File: src/rtl/mem_arbiter_pkg.sv
// Shared definitions for the memory arbiter: state encoding, fill defaults,
// and the word-counter width.
package mem_arbiter_pkg;

    localparam int FILL_WORDS_DEF = 8;
    localparam int MEM_LAT_DEF    = 4;
    localparam int WCNT_W         = 3;

    typedef enum logic [1:0] {
        ST_IDLE   = 2'd0,
        ST_FILL_I = 2'd1,
        ST_FILL_D = 2'd2
    } arb_state_e;

    typedef enum logic {
        SRV_I = 1'b0,
        SRV_D = 1'b1
    } served_e;

endpackage

File: src/rtl/mem_arbiter_word_counter.sv
// Fill word counter: counts routed data-valid beats, cleared on the last beat.
module arb_word_counter
    import mem_arbiter_pkg::*;
(
    input  logic              clk,
    input  logic              rst_n,
    input  logic              en_i,
    input  logic              clr_i,
    output logic [WCNT_W-1:0] count_o
);

    logic [WCNT_W-1:0] count_q, count_d;

    // Next count: clear has priority over increment.
    always_comb begin
        count_d = count_q;
        if (clr_i) begin
            count_d = '0;
        end else if (en_i) begin
            count_d = count_q + WCNT_W'(1);
        end
    end

    // Count register.
    always_ff @(posedge clk or negedge rst_n) begin
        if (!rst_n) begin
            count_q <= '0;
        end else begin
            count_q <= count_d;
        end
    end

    assign count_o = count_q;

endmodule

File: src/rtl/mem_arbiter.sv
// Memory arbiter between the I-cache and D-cache fill FSMs plus D-cache
// write-through stores. Stores are issued combinationally from IDLE; fills
// own the memory port until FILL_WORDS valid beats have been counted.
//
//   state     | meaning
//   ST_IDLE   | port free; issue store, else arbitrate misses
//   ST_FILL_I | I-cache owns the port, valids routed to I-cache
//   ST_FILL_D | D-cache owns the port, valids routed to D-cache
module mem_arbiter
    import mem_arbiter_pkg::*;
#(
    parameter int FILL_WORDS = FILL_WORDS_DEF,
    parameter int MEM_LAT    = MEM_LAT_DEF
) (
    input  logic        clk,
    input  logic        rst_n,
    input  logic        icache_miss,
    input  logic [15:0] icache_addr,
    input  logic        dcache_miss,
    input  logic [15:0] dcache_addr,
    input  logic        dcache_wr,
    input  logic [15:0] dcache_wr_data,
    input  logic [15:0] mem_data_out,
    input  logic        mem_data_valid,
    output logic [15:0] mem_addr,
    output logic        mem_enable,
    output logic        mem_wr,
    output logic [15:0] mem_data_in,
    output logic        icache_grant,
    output logic        dcache_grant,
    output logic        icache_data_valid,
    output logic        dcache_data_valid,
    output logic [15:0] fill_data,
    output logic        dcache_wr_ack
);

    // The counter clears on the last beat, so FILL_WORDS must fit its range.
    if (FILL_WORDS < 1 || FILL_WORDS > (1 << WCNT_W) || MEM_LAT < 1) begin : g_param_check
        $error("mem_arbiter: FILL_WORDS must be 1..8 and MEM_LAT >= 1");
    end

    localparam logic [WCNT_W-1:0] WCNT_LAST = WCNT_W'(FILL_WORDS - 1);

    arb_state_e        state_q, state_d;
    served_e           served_q, served_d;
    logic [WCNT_W-1:0] wcnt;
    logic              routed_valid;
    logic              fill_done;

    // Valids count only while a fill owns the port; IDLE beats are ignored.
    assign routed_valid = (state_q != ST_IDLE) && mem_data_valid;
    assign fill_done    = routed_valid && (wcnt == WCNT_LAST);
    assign fill_data    = mem_data_out;

    arb_word_counter u_wcnt (
        .clk     (clk),
        .rst_n   (rst_n),
        .en_i    (routed_valid),
        .clr_i   (fill_done),
        .count_o (wcnt)
    );

    // Next-state and memory-port outputs; stores are gated by reset so the
    // port is quiet while rst_n is low.
    always_comb begin
        state_d           = state_q;
        served_d          = served_q;
        mem_addr          = '0;
        mem_enable        = 1'b0;
        mem_wr            = 1'b0;
        mem_data_in       = '0;
        dcache_wr_ack     = 1'b0;
        icache_grant      = 1'b0;
        dcache_grant      = 1'b0;
        icache_data_valid = 1'b0;
        dcache_data_valid = 1'b0;
        case (state_q)
            ST_IDLE: begin
                if (dcache_wr && rst_n) begin
                    mem_addr      = dcache_addr;
                    mem_enable    = 1'b1;
                    mem_wr        = 1'b1;
                    mem_data_in   = dcache_wr_data;
                    dcache_wr_ack = 1'b1;
                end else if (icache_miss && dcache_miss) begin
                    state_d = (served_q == SRV_I) ? ST_FILL_D : ST_FILL_I;
                end else if (icache_miss) begin
                    state_d = ST_FILL_I;
                end else if (dcache_miss) begin
                    state_d = ST_FILL_D;
                end
            end
            ST_FILL_I: begin
                icache_grant      = 1'b1;
                mem_addr          = icache_addr;
                mem_enable        = icache_miss;
                icache_data_valid = mem_data_valid;
                if (fill_done) begin
                    state_d  = ST_IDLE;
                    served_d = SRV_I;
                end
            end
            ST_FILL_D: begin
                dcache_grant      = 1'b1;
                mem_addr          = dcache_addr;
                mem_enable        = dcache_miss;
                dcache_data_valid = mem_data_valid;
                if (fill_done) begin
                    state_d  = ST_IDLE;
                    served_d = SRV_D;
                end
            end
            default: begin
                state_d = ST_IDLE;
            end
        endcase
    end

    // State and last-served registers.
    always_ff @(posedge clk or negedge rst_n) begin
        if (!rst_n) begin
            state_q  <= ST_IDLE;
            served_q <= SRV_I;
        end else begin
            state_q  <= state_d;
            served_q <= served_d;
        end
    end

endmodule

File: config.mk
export PLATFORM = ihp-sg13g2
export DESIGN_NAME = mem_arbiter
export DESIGN_NICKNAME = d
export VERILOG_FILES = /design/src/rtl/mem_arbiter_pkg.sv /design/src/rtl/mem_arbiter_word_counter.sv /design/src/rtl/mem_arbiter.sv
export SDC_FILE = /design/constraint.sdc
export NUM_CORES = 1
export LEC_CHECK = 0
export ABC_CLOCK_PERIOD_IN_PS = 1400
export BUFFER_PORTS_ARGS = -buffer_cell sg13g2_buf_2
export CAP_MARGIN = 15
export CORE_UTILIZATION = 32
export DETAILED_ROUTE_END_ITERATION = 10
export GPL_ROUTABILITY_DRIVEN = 0
export PLACE_DENSITY = 0.8
export SYNTH_ARGS = -nofsm -noshare
export SYNTH_HDL_FRONTEND = slang
export SYNTH_SLANG_ARGS = --single-unit
File: constraint.sdc
create_clock -name clk -period 1.4 [get_ports clk]
set_clock_uncertainty 0.1 [all_clocks]
set_input_delay 0.28 -clock clk [delete_from_list [all_inputs] [get_ports clk]]
set_output_delay 0.28 -clock clk [all_outputs]
set_load 0.02 [all_outputs]
==> results of run 1 <==
==> through the flow <==
stage	instances	util	total power, uW	TNS (ns)	area, um^2
6_report	195	0.5388	1264	0	2065
3_3_place_gp	190	0.5251	1169	0	2012
3_5_place_dp	190	0.5251	1178	0	2012
4_1_cts	193	0.5331	1258	0	2043
2_1_floorplan	109	-	912.3	0	1314
5_1_grt	195	0.5388	1343	-0.01939	2065
==> routing by layer <==
layer	GRT usage	up-vias
Metal5	0	-
Metal4	0.003571	0
Metal3	0.06593	25
Metal2	0.1923	392
Metal1	-	512
==> cells by family (layout without fill, tap and decap cells) <==
kind of cell	Yosys count	after routing	synth area share
and+or+nand+nor	50	50	0.3508
xor gates and xnor gates	3	3	0.03315
buffers and inverters	27	113	0.1865
AOI/OAI and AO/OA	23	23	0.2058
DFF	6	6	0.2238
==> worst register-to-register path, stage delays in order (launching register included) <==
cell      delay (ns)
dfrbpq_1        0.22
buf_1           0.13
o21ai_1         0.12
nor3_1          0.13
xor2_1          0.12
==> power groups by stage <==
stage	logic (uW)	clock network [uW]	registers, uW
final	801	76.0	387
after global routing	860	84.4	399
after CTS	794	76.4	388
after detailed placement	790	0	388
after global placement	782	0	387
after floorplan	534	0	379
==> worst max-delay path by stage <==
stage,from,end,slack [ns],cells after the start
floorplan,rst_n,mem_data_in[10],0.23,4
global placement,rst_n,mem_addr[6],0.09,6
detailed placement,rst_n,mem_addr[7],0.07,6
CTS,state_q[1],mem_data_in[4],0.008,5
global route,state_q[1],mem_data_in[11],-0.005,5
finish,state_q[1],mem_data_in[11],0.08,5
==> repair_timing <==
item	CTS	global route
setup endpoints to repair	10	31
setup buffers	0	2
gates resized for setup	1	4
hold buffers	0	0
==> flip-flops by register name, summed over array words and instances (netlist names) <==
signal          cells
served_q            1
state_q             2
u_wcnt.count_o      3
==> placed cells by master, fill, tap and decap left out <==
master | Yosys | final
nor3_2 | 1 | 1
dfrbpq_2 | 0 | 1
xor2_1 | 1 | 1
a22oi_1 | 2 | 2
o21ai_1 | 2 | 2
and2_1 | 34 | 34
a21o_1 | 16 | 16
xnor2_1 | 2 | 2
nor2_2 | 1 | 1
buf_2 | 1 | 99
inv_1 | 5 | 5
nor2_1 | 1 | 1
nor2b_2 | 0 | 1
nor2b_1 | 2 | 1
nand3_1 | 1 | 1
buf_1 | 17 | 9
nand2b_1 | 3 | 3
a21oi_1 | 3 | 3
nand2_2 | 1 | 1
nand4_1 | 2 | 2
nand2_1 | 3 | 3
dfrbpq_1 | 6 | 5
nor3_1 | 1 | 1
==> final cells by class <==
| type | instances | share of cell area |
|---|---|---|
| timing repair buffer | 105 | 0.4534 |
| clock buffer | 3 | 0.01318 |
| sequential | 6 | 0.1432 |
| multi-input combinational | 76 | 0.3770 |
| inverter | 5 | 0.01318 |
==> metrics.txt, run 1 <==
area leader, netlist and2_1; nature of the critical path endpoint output port; syn nets ~180; count leader, synth and2_1; Post-DP HPWL 4200 um; part of the power in registers 0.306; worst min path class reg2reg; Final #Nets 267; sw frac 0.3995; Die ar. 9815 um^2; row cnt 16; Well Taps 0; first-pass GRT wire length 6379 um; Initial Util 0.3428; Top Ports 125; Final min period approximately 1.3 ns; CTS H-tree depth 1; Synth top cells by count and2_1, buf_1, a21o_1, dfrbpq_1, inv_1; WP data arrival 0.94 ns; final setup fails 0; family with the most delay on the worst path buffers and inverters; filler cell count 252; Port Buffer Count 92; clock tree root driver cell buf_2; GR Util All Layers 0.06115; Seq/Total Area, Yosys 0.2238; vias in the first global route 915; final worst-path setup slack 0.07833 ns; final worst-path cycle share 0.9440; Metal4 routed WL 70 um; max-fanout violation count 0; CORE AREA 3832 um^2; Post-Syn Area per Cell 12.05 um^2; CP Buf/Inv Count 3; clock transition at the registers of the reported paths around 0.04 ns; clk sink count 6; Main synth FF type dfrbpq_1; worst vdd ir 0.003182 V; Yosys reg bits 6; outcome complete, no violations; initial antenna violation count 0; Critical Path RT slightly above 1 ns; final hold vios 0; Multi-input gate area just under 800 um^2; Worst path max stage delay between 0.2 and 0.25 ns; share of the synthesized area in the top cell type 0.2348; Setup WS pre-CTS 0.06602 ns; synthesized instance count 109; flop-to-flop setup slack ~0.46 ns; internal power contribution 758.9 uW; Synth Warn # 1; clock power share 0.060; crit-path cells buf_1, nor3_2, buf_1, and2_1, buf_2; DRT iter0 DRCs 43; R2R depth 4; Switch Pwr 505.0 uW; LEAKAGE approximately 0.12 uW; DRC violations left 0; synthesized area 1314 um^2; Synth area leaders and2_1, dfrbpq_1, a21o_1, buf_1, buf_8; Routed Wire Length between 4000 and 5000 um; worst hold start u_wcnt.count_o[2]; total grt overflow 0; Worst R2R End u_wcnt.count_o[2]; Metal2 wire length approximately 3200 um; pwr dens 612.2 nW/um^2; Area growth syn-to-layout 57.18%; highest routed layer Metal4; Die H about 99 um; crit path kind reg2out; Register Area 295.7 um^2; ratio of cells with drive above 1 in the final layout 0.5333; Fin Hold WS 0.1775 ns; total CTS buffers 3; hold path depth 1; Max Transition Viols Final 0; Post-DRT Antenna Nets 0; Die Wd 99.07 um; worst slew pin tran 0.2026 ns; synth unique cells 23; Hold Path Sink u_wcnt.count_o[2]; CP Launch Type register; Worst path most repeated cell buf_1; max-cap violations 0; Max Buffers Root-to-Sink 2; DR pass1 iterations 4; vias per inst about 4.8; Metal3 routed WL around 1300 um; Max FO, Critical Path 5; Clk Latency, worst-skew pair 0.14 ns; Crit-path slowest cell dfrbpq_2; routed via count 929; largest net degree at the start of global routing 9; drt wl/cell 23.65 um; Antenna Cells 0; RR Startpoint state_q[0]; Comb pwr share 0.634; CTS tree built; top achievable clock speed 756.6 MHz; relative slew slack 0.9192
Power figures use the tool's default switching activity.
==> run 2: changes to the inputs <==
--- a/config.mk
+++ b/config.mk
@@ -8,10 +8,11 @@
 export ABC_CLOCK_PERIOD_IN_PS = 1400
 export BUFFER_PORTS_ARGS = -buffer_cell sg13g2_buf_2
 export CAP_MARGIN = 15
-export CORE_UTILIZATION = 32
+export CORE_AREA = 18 18 81 84
 export DETAILED_ROUTE_END_ITERATION = 10
+export DIE_AREA = 0 0 99 102
 export GPL_ROUTABILITY_DRIVEN = 0
-export PLACE_DENSITY = 0.8
+export PLACE_DENSITY = 0.84
 export SYNTH_ARGS = -nofsm -noshare
 export SYNTH_HDL_FRONTEND = slang
 export SYNTH_SLANG_ARGS = --single-unit
==> run 2 against run 1 <==
  * Largest cell class unchanged
  * Global-route usage grew 0.15 points
  * Die area is 2.9% higher
  * Worst setup slack improved by 0.0088 ns
  * Flip-flop and latch count unchanged
  * Largest power group unchanged
  * Wire length grew 3.9%
  * Final cell count grew 2.6%
  * Via count up 2.9%
  * Clock power up 1%
  * Register-to-register slack lost 0.03 ns
==> metrics.txt, run 2 (same netlist as run 1, synthesis figures left out) <==
outcome complete, no violations; RR Startpoint state_q[1]; DR pass1 iterations 4 (unchanged); nature of the critical path endpoint output port; filler cell count 267 (+6.0%); commonest non-fill, non-tap cell in the layout buf_2; Setup TNS 0 ns (unchanged); Die ar. 10100 um^2 (+2.9%); CORE AREA 4010 um^2 (+4.6%); RSZ-0062 raised after global routing false; worst hold start u_wcnt.count_o[2]; crit path kind in2out; Antenna Cells 0 (unchanged); CP Launch Type input port; total CTS buffers 3 (unchanged); Max FO, Critical Path 6 (+1); DRT iter0 DRCs 47 (+9.3%); Crit-path slowest cell buf_2; Final min period 1.313 ns (-0.008757 ns); hold bufs inserted after CTS 0 (unchanged); Well Taps 0 (unchanged); LEAKAGE 0.1303 uW (+8.4%); Routed Wire Length 4789 um (+3.9%); Worst path max stage delay 0.13 ns (-0.08 ns); Area growth syn-to-layout 60.22%; Max Buffers Root-to-Sink 2 (unchanged); most frequent cells in the layout buf_2, and2_1, a21o_1; Die Wd 99 um (about the same); drt wl/cell 23.95 um (+1.3%); max reg flops 3 (unchanged); row cnt 17 (+1); ratio of cells with drive above 1 in the final layout 0.5250 (-0.008333); worst min path class reg2reg; largest net degree at the start of global routing 9 (unchanged); origin of the worst setup path rst_n; vias in the first global route 889 (-2.8%); Die H 102 um (+3.0%); Worst path most repeated cell buf_2; clock tree root driver cell buf_2; Post-DRT Antenna Nets 0 (unchanged); family with the most delay on the worst path buffers and inverters; DRC violations left 0 (unchanged); final worst-path cycle share 0.9378 (-0.006255); crit-path cells buf_2, a21oi_1, nor2_2, buf_2, a21o_1, buf_2; Post-DP HPWL 4286 um (+2.0%); Tot Pwr 1304 uW (+3.2%); top achievable clock speed 761.7 MHz (+0.67%); final hold vios 0 (unchanged); final core utilization 0.5249 (-0.01394); vias per inst 4.780 (+0.33%); Initial Util 0.3276 (-0.01520); total grt overflow 0 (unchanged); worst slew pin tran 0.2089 ns (+0.006336 ns); first-pass GRT wire length 6631 um (+4.0%); initial antenna violation count 0 (unchanged); routed via count 956 (+2.9%); post-place instance area 2023 um^2 (+0.54%); CTS tree built; worst vdd ir 0.002235 V (-30%); clk sink count 6 (unchanged); post-route cell area 2105 um^2 (+1.9%); pwr dens 619.8 nW/um^2 (+1.2%); Port Buffer Count 92 (unchanged); GR Util All Layers 0.06268 (+0.001530); clock transition at the registers of the reported paths 0.03 ns (about the same); max-fanout violation count 0 (unchanged); Top Ports 125 (unchanged); CTS H-tree depth 1 (unchanged); Setup WS pre-CTS 0.04366 ns (-0.02237 ns); Critical Path RT 1.02 ns (about the same); Final #Nets 272 (+1.9%); max-cap violations 0 (unchanged); final worst-path setup slack 0.08709 ns (+0.008757 ns); WP data arrival 0.93 ns (about the same); final setup fails 0 (unchanged); Max Transition Viols Final 0 (unchanged); relative slew slack 0.9167 (-0.002527); Clk Latency, worst-skew pair 0.14 ns (about the same); CP Buf/Inv Count 3 (unchanged)
## run 2: layer usage
metal   wire length, um  vias to the layer above  global-route usage
Metal5                0                        -                   0
Metal4              101                        0                   0
Metal3             1373                       15             0.06540
Metal2             3313                      418              0.1998
Metal1                -                      523                   -
## run 2: layout make-up
| type | count | area, um^2 | share of cell area |
|---|---|---|---|
| Clock buffer | 3 | 27.22 | 0.01293 |
| Sequential cell | 6 | 293.9 | 0.1397 |
| Timing Repair Buffer | 110 | 974.3 | 0.4629 |
| Inverter | 5 | 27.22 | 0.01293 |
| Multi-Input combinational cell | 76 | 782.0 | 0.3716 |
## run 2: timing repair
| item | in CTS | in global routing |
|---|---|---|
| endpoints found under the setup margin | 12 | 24 |
| resized for setup | 1 | 3 |
| pin swaps | 0 | 1 |
| setup buffers | 0 | 6 |
## run 2: final timing paths
| kind | to | slack (ns) | cells past startpoint |
|---|---|---|---|
| max in group asynchronous | u_wcnt.count_o[1] | 0.79 | 2 |
| worst min register to register | u_wcnt.count_o[2] | 0.19 | 1 |
| worst max-delay path | mem_addr[3] | 0.09 | 6 |
| worst min-delay path | u_wcnt.count_o[2] | 0.19 | 1 |
| worst max register to register | u_wcnt.count_o[2] | 0.43 | 4 |
| min in group asynchronous | state_q[1] | 0.24 | 1 |
## run 2: stage by stage
| stage | hold slack, ns | std cells |
|---|---|---|
| after CTS | 0.1891 | 194 |
| after global placement | 0.1667 | 191 |
| after global routing | 0.2018 | 200 |
| after floorplan | 0.1561 | 109 |
| final | 0.1861 | 200 |
| after detailed placement | 0.1759 | 191 |
## run 2: power breakdown
part,internal (uW),switching (uW)
Sequential,342,40.3
Clock,41.9,34.8
Combinational,397,448
==> run 3: changes to the inputs <==
--- a/config.mk
+++ b/config.mk
@@ -8,11 +8,13 @@
 export ABC_CLOCK_PERIOD_IN_PS = 1400
 export BUFFER_PORTS_ARGS = -buffer_cell sg13g2_buf_2
 export CAP_MARGIN = 15
-export CORE_AREA = 18 18 81 84
+export CELL_PAD_IN_SITES_DETAIL_PLACEMENT = 0
+export CELL_PAD_IN_SITES_GLOBAL_PLACEMENT = 1
+export CORE_UTILIZATION = 21
 export DETAILED_ROUTE_END_ITERATION = 10
-export DIE_AREA = 0 0 99 102
 export GPL_ROUTABILITY_DRIVEN = 0
-export PLACE_DENSITY = 0.84
+export PLACE_DENSITY = 0.86
+export SKIP_LAST_GASP = 1
 export SYNTH_ARGS = -nofsm -noshare
 export SYNTH_HDL_FRONTEND = slang
 export SYNTH_SLANG_ARGS = --single-unit
==> run 3 against run 2 <==
  * Final cell count is 3.0% lower
  * Register-to-register slack hardly changed
  * Critical endpoint is now mem_data_in[6]
  * First-iteration DRC count is 53% higher
  * Clock power is 56% higher
  * Flip-flop and latch count stayed put
  * Global-route usage is 1.6 points lower
  * Cell area is 0.86% lower
  * Non-clock buffer count is 6 lower
  * Via count is 2.9% lower
  * Worst setup slack worse by 0.012 ns
  * Combinational power is 1% lower
==> metrics.txt, run 3 (same netlist as run 1, synthesis figures left out) <==
outcome complete, no violations; drt wl/cell 24.46 um (+2.2%); Die Wd 114.1 um (+15%); routed via count 928 (-2.9%); sw frac 0.3916 (-0.009609); row cnt 20 (+3); Post-DRT Antenna Nets 0 (unchanged); final hold vios 0 (unchanged); Final min period 1.325 ns (+0.01183 ns); CTS tree built; Max FO, Critical Path 7 (+1); commonest non-fill, non-tap cell in the layout buf_2; Critical Path RT 1.02 ns (about the same); CP Launch Type register; total CTS buffers 3 (unchanged); Initial Util 0.2207 (-0.1069); initial antenna violation count 0 (unchanged); internal power contribution 811.6 uW (+3.9%); ratio of cells with drive above 1 in the final layout 0.5515 (+0.02655); total grt overflow 0 (unchanged); DR pass1 iterations 3 (-1); CORE AREA 5951 um^2 (+48%); clock transition at the registers of the reported paths 0.03 ns (about the same); vias in the first global route 953 (+7.2%); final setup fails 0 (unchanged); Routed Wire Length 4746 um (-0.90%); final worst-path cycle share 0.9462 (+0.008450); part of the power in registers 0.284 (-0.009); CTS H-tree depth 1 (unchanged); Port Buffer Count 92 (unchanged); max reg flops 3 (unchanged); top achievable clock speed 754.9 MHz (-0.89%); max-fanout violation count 0 (unchanged); nature of the critical path endpoint output port; vias per inst 4.784 (about the same); Placed Cells 189 (-1.0%); first-pass GRT wire length 6631 um (unchanged); Antenna Cells 0 (unchanged); WP data arrival 0.94 ns (about the same); largest net degree at the start of global routing 9 (unchanged); Clk Latency, worst-skew pair 0.16 ns (+0.02 ns); Max Transition Viols Final 0 (unchanged); most frequent cells in the layout buf_2, and2_1, a21o_1; crit path kind reg2out; Setup TNS 0 ns (unchanged); Top Ports 125 (unchanged); Switch Pwr 522.5 uW (-0.15%); non-filler cells, final 194 (-3.0%); worst min path class reg2reg; Comb pwr share 0.626 (-0.022); Max Buffers Root-to-Sink 2 (unchanged); Die H 114.1 um (+12%); Metal2 wire length 2376 um (-28%); GR Util All Layers 0.04656 (-0.01612); pwr dens 639.5 nW/um^2 (+3.2%); LEAKAGE 0.2530 uW (+94%); Area growth syn-to-layout 58.84%; max-cap violations 0 (unchanged); DRT iter0 DRCs 72 (+53%); Well Taps 0 (unchanged); Die ar. 13020 um^2 (+29%); DRC violations left 0 (unchanged); clock power share 0.090 (+0.031); clock tree root driver cell buf_4; Final #Nets 266 (-2.2%); post-place instance area 2016 um^2 (-0.36%); clk sink count 6 (unchanged); worst vdd ir 0.004721 V (+110%); worst slew pin tran 0.2085 ns (-0.0004141 ns); relative slew slack 0.9168 (about the same); Metal4 routed WL 11 um (-89%); post-route cell area 2087 um^2 (-0.86%); Tot Pwr 1334 uW (+2.3%); Post-DP HPWL 4237 um (-1.2%); Metal3 routed WL 2358 um (+72%)
[run 3: metrics by stage]
step,utilization,hold slack [ns],setup slack (ns)
after detailed placement,0.3387,0.1708,0.07133
after global routing,0.3506,0.1852,-0.001046
final,0.3506,0.1779,0.07526
after global placement,0.3387,0.1659,0.08336
after floorplan,-,0.1561,0.2302
after CTS,0.3473,0.1783,0.01395
[run 3: worst max-delay path, cell delays in order (launching register included)]
cell and delay [ns]:
dfrbpq_1 0.18, buf_2 0.11, nor3_2 0.15, buf_2 0.15, and2_1 0.10, buf_2 0.10
[run 3: layout make-up]
type                    count  area, um^2
fillers                   411        3865
repair buffers            104       939.9
multi-input cells          76       782.0
flip-flops and latches      6       293.9
clock buffers               3       43.55
inverters                   5       27.22
[run 3: layer usage]
layer,vias up,part of all wire,global-route usage
Metal1,510,-,-
Metal2,412,0.50,0.1114
Metal3,6,0.50,0.07795
Metal4,0,0.0023,0.0007405
Metal5,-,0,0
[run 3: what timing repair did]
| action | 4_1_cts | 5_1_grt |
|---|---|---|
| pin swaps | 0 | 2 |
| hold buffers | 0 | 0 |
| setup buffers | 0 | 2 |
| gates resized for setup | 3 | 2 |
| setup endpoints to repair | 25 | 28 |
[run 3: path summary, 6_finish.rpt]
check | slack (ns) | endpoint | startpoint | cells after the start
min reg2reg | 0.18 | u_wcnt.count_o[2] | u_wcnt.count_o[2] | 1
min | 0.18 | u_wcnt.count_o[2] | u_wcnt.count_o[2] | 1
max in group asynchronous | 0.78 | u_wcnt.count_o[1] | rst_n | 2
max reg2reg | 0.42 | u_wcnt.count_o[2] | state_q[1] | 4
max | 0.08 | mem_data_in[6] | state_q[0] | 5
min in group asynchronous | 0.21 | served_q | rst_n | 1
[run 3: power groups by stage]
stage          Sequential (uW)  Clock [uW]  Combinational [uW]
2_1_floorplan              379           0                 534
3_3_place_gp               378           0                 817
3_5_place_dp               380           0                 822
4_1_cts                    379         121                 829
5_1_grt                    387         131                 910
6_report                   379         120                 835
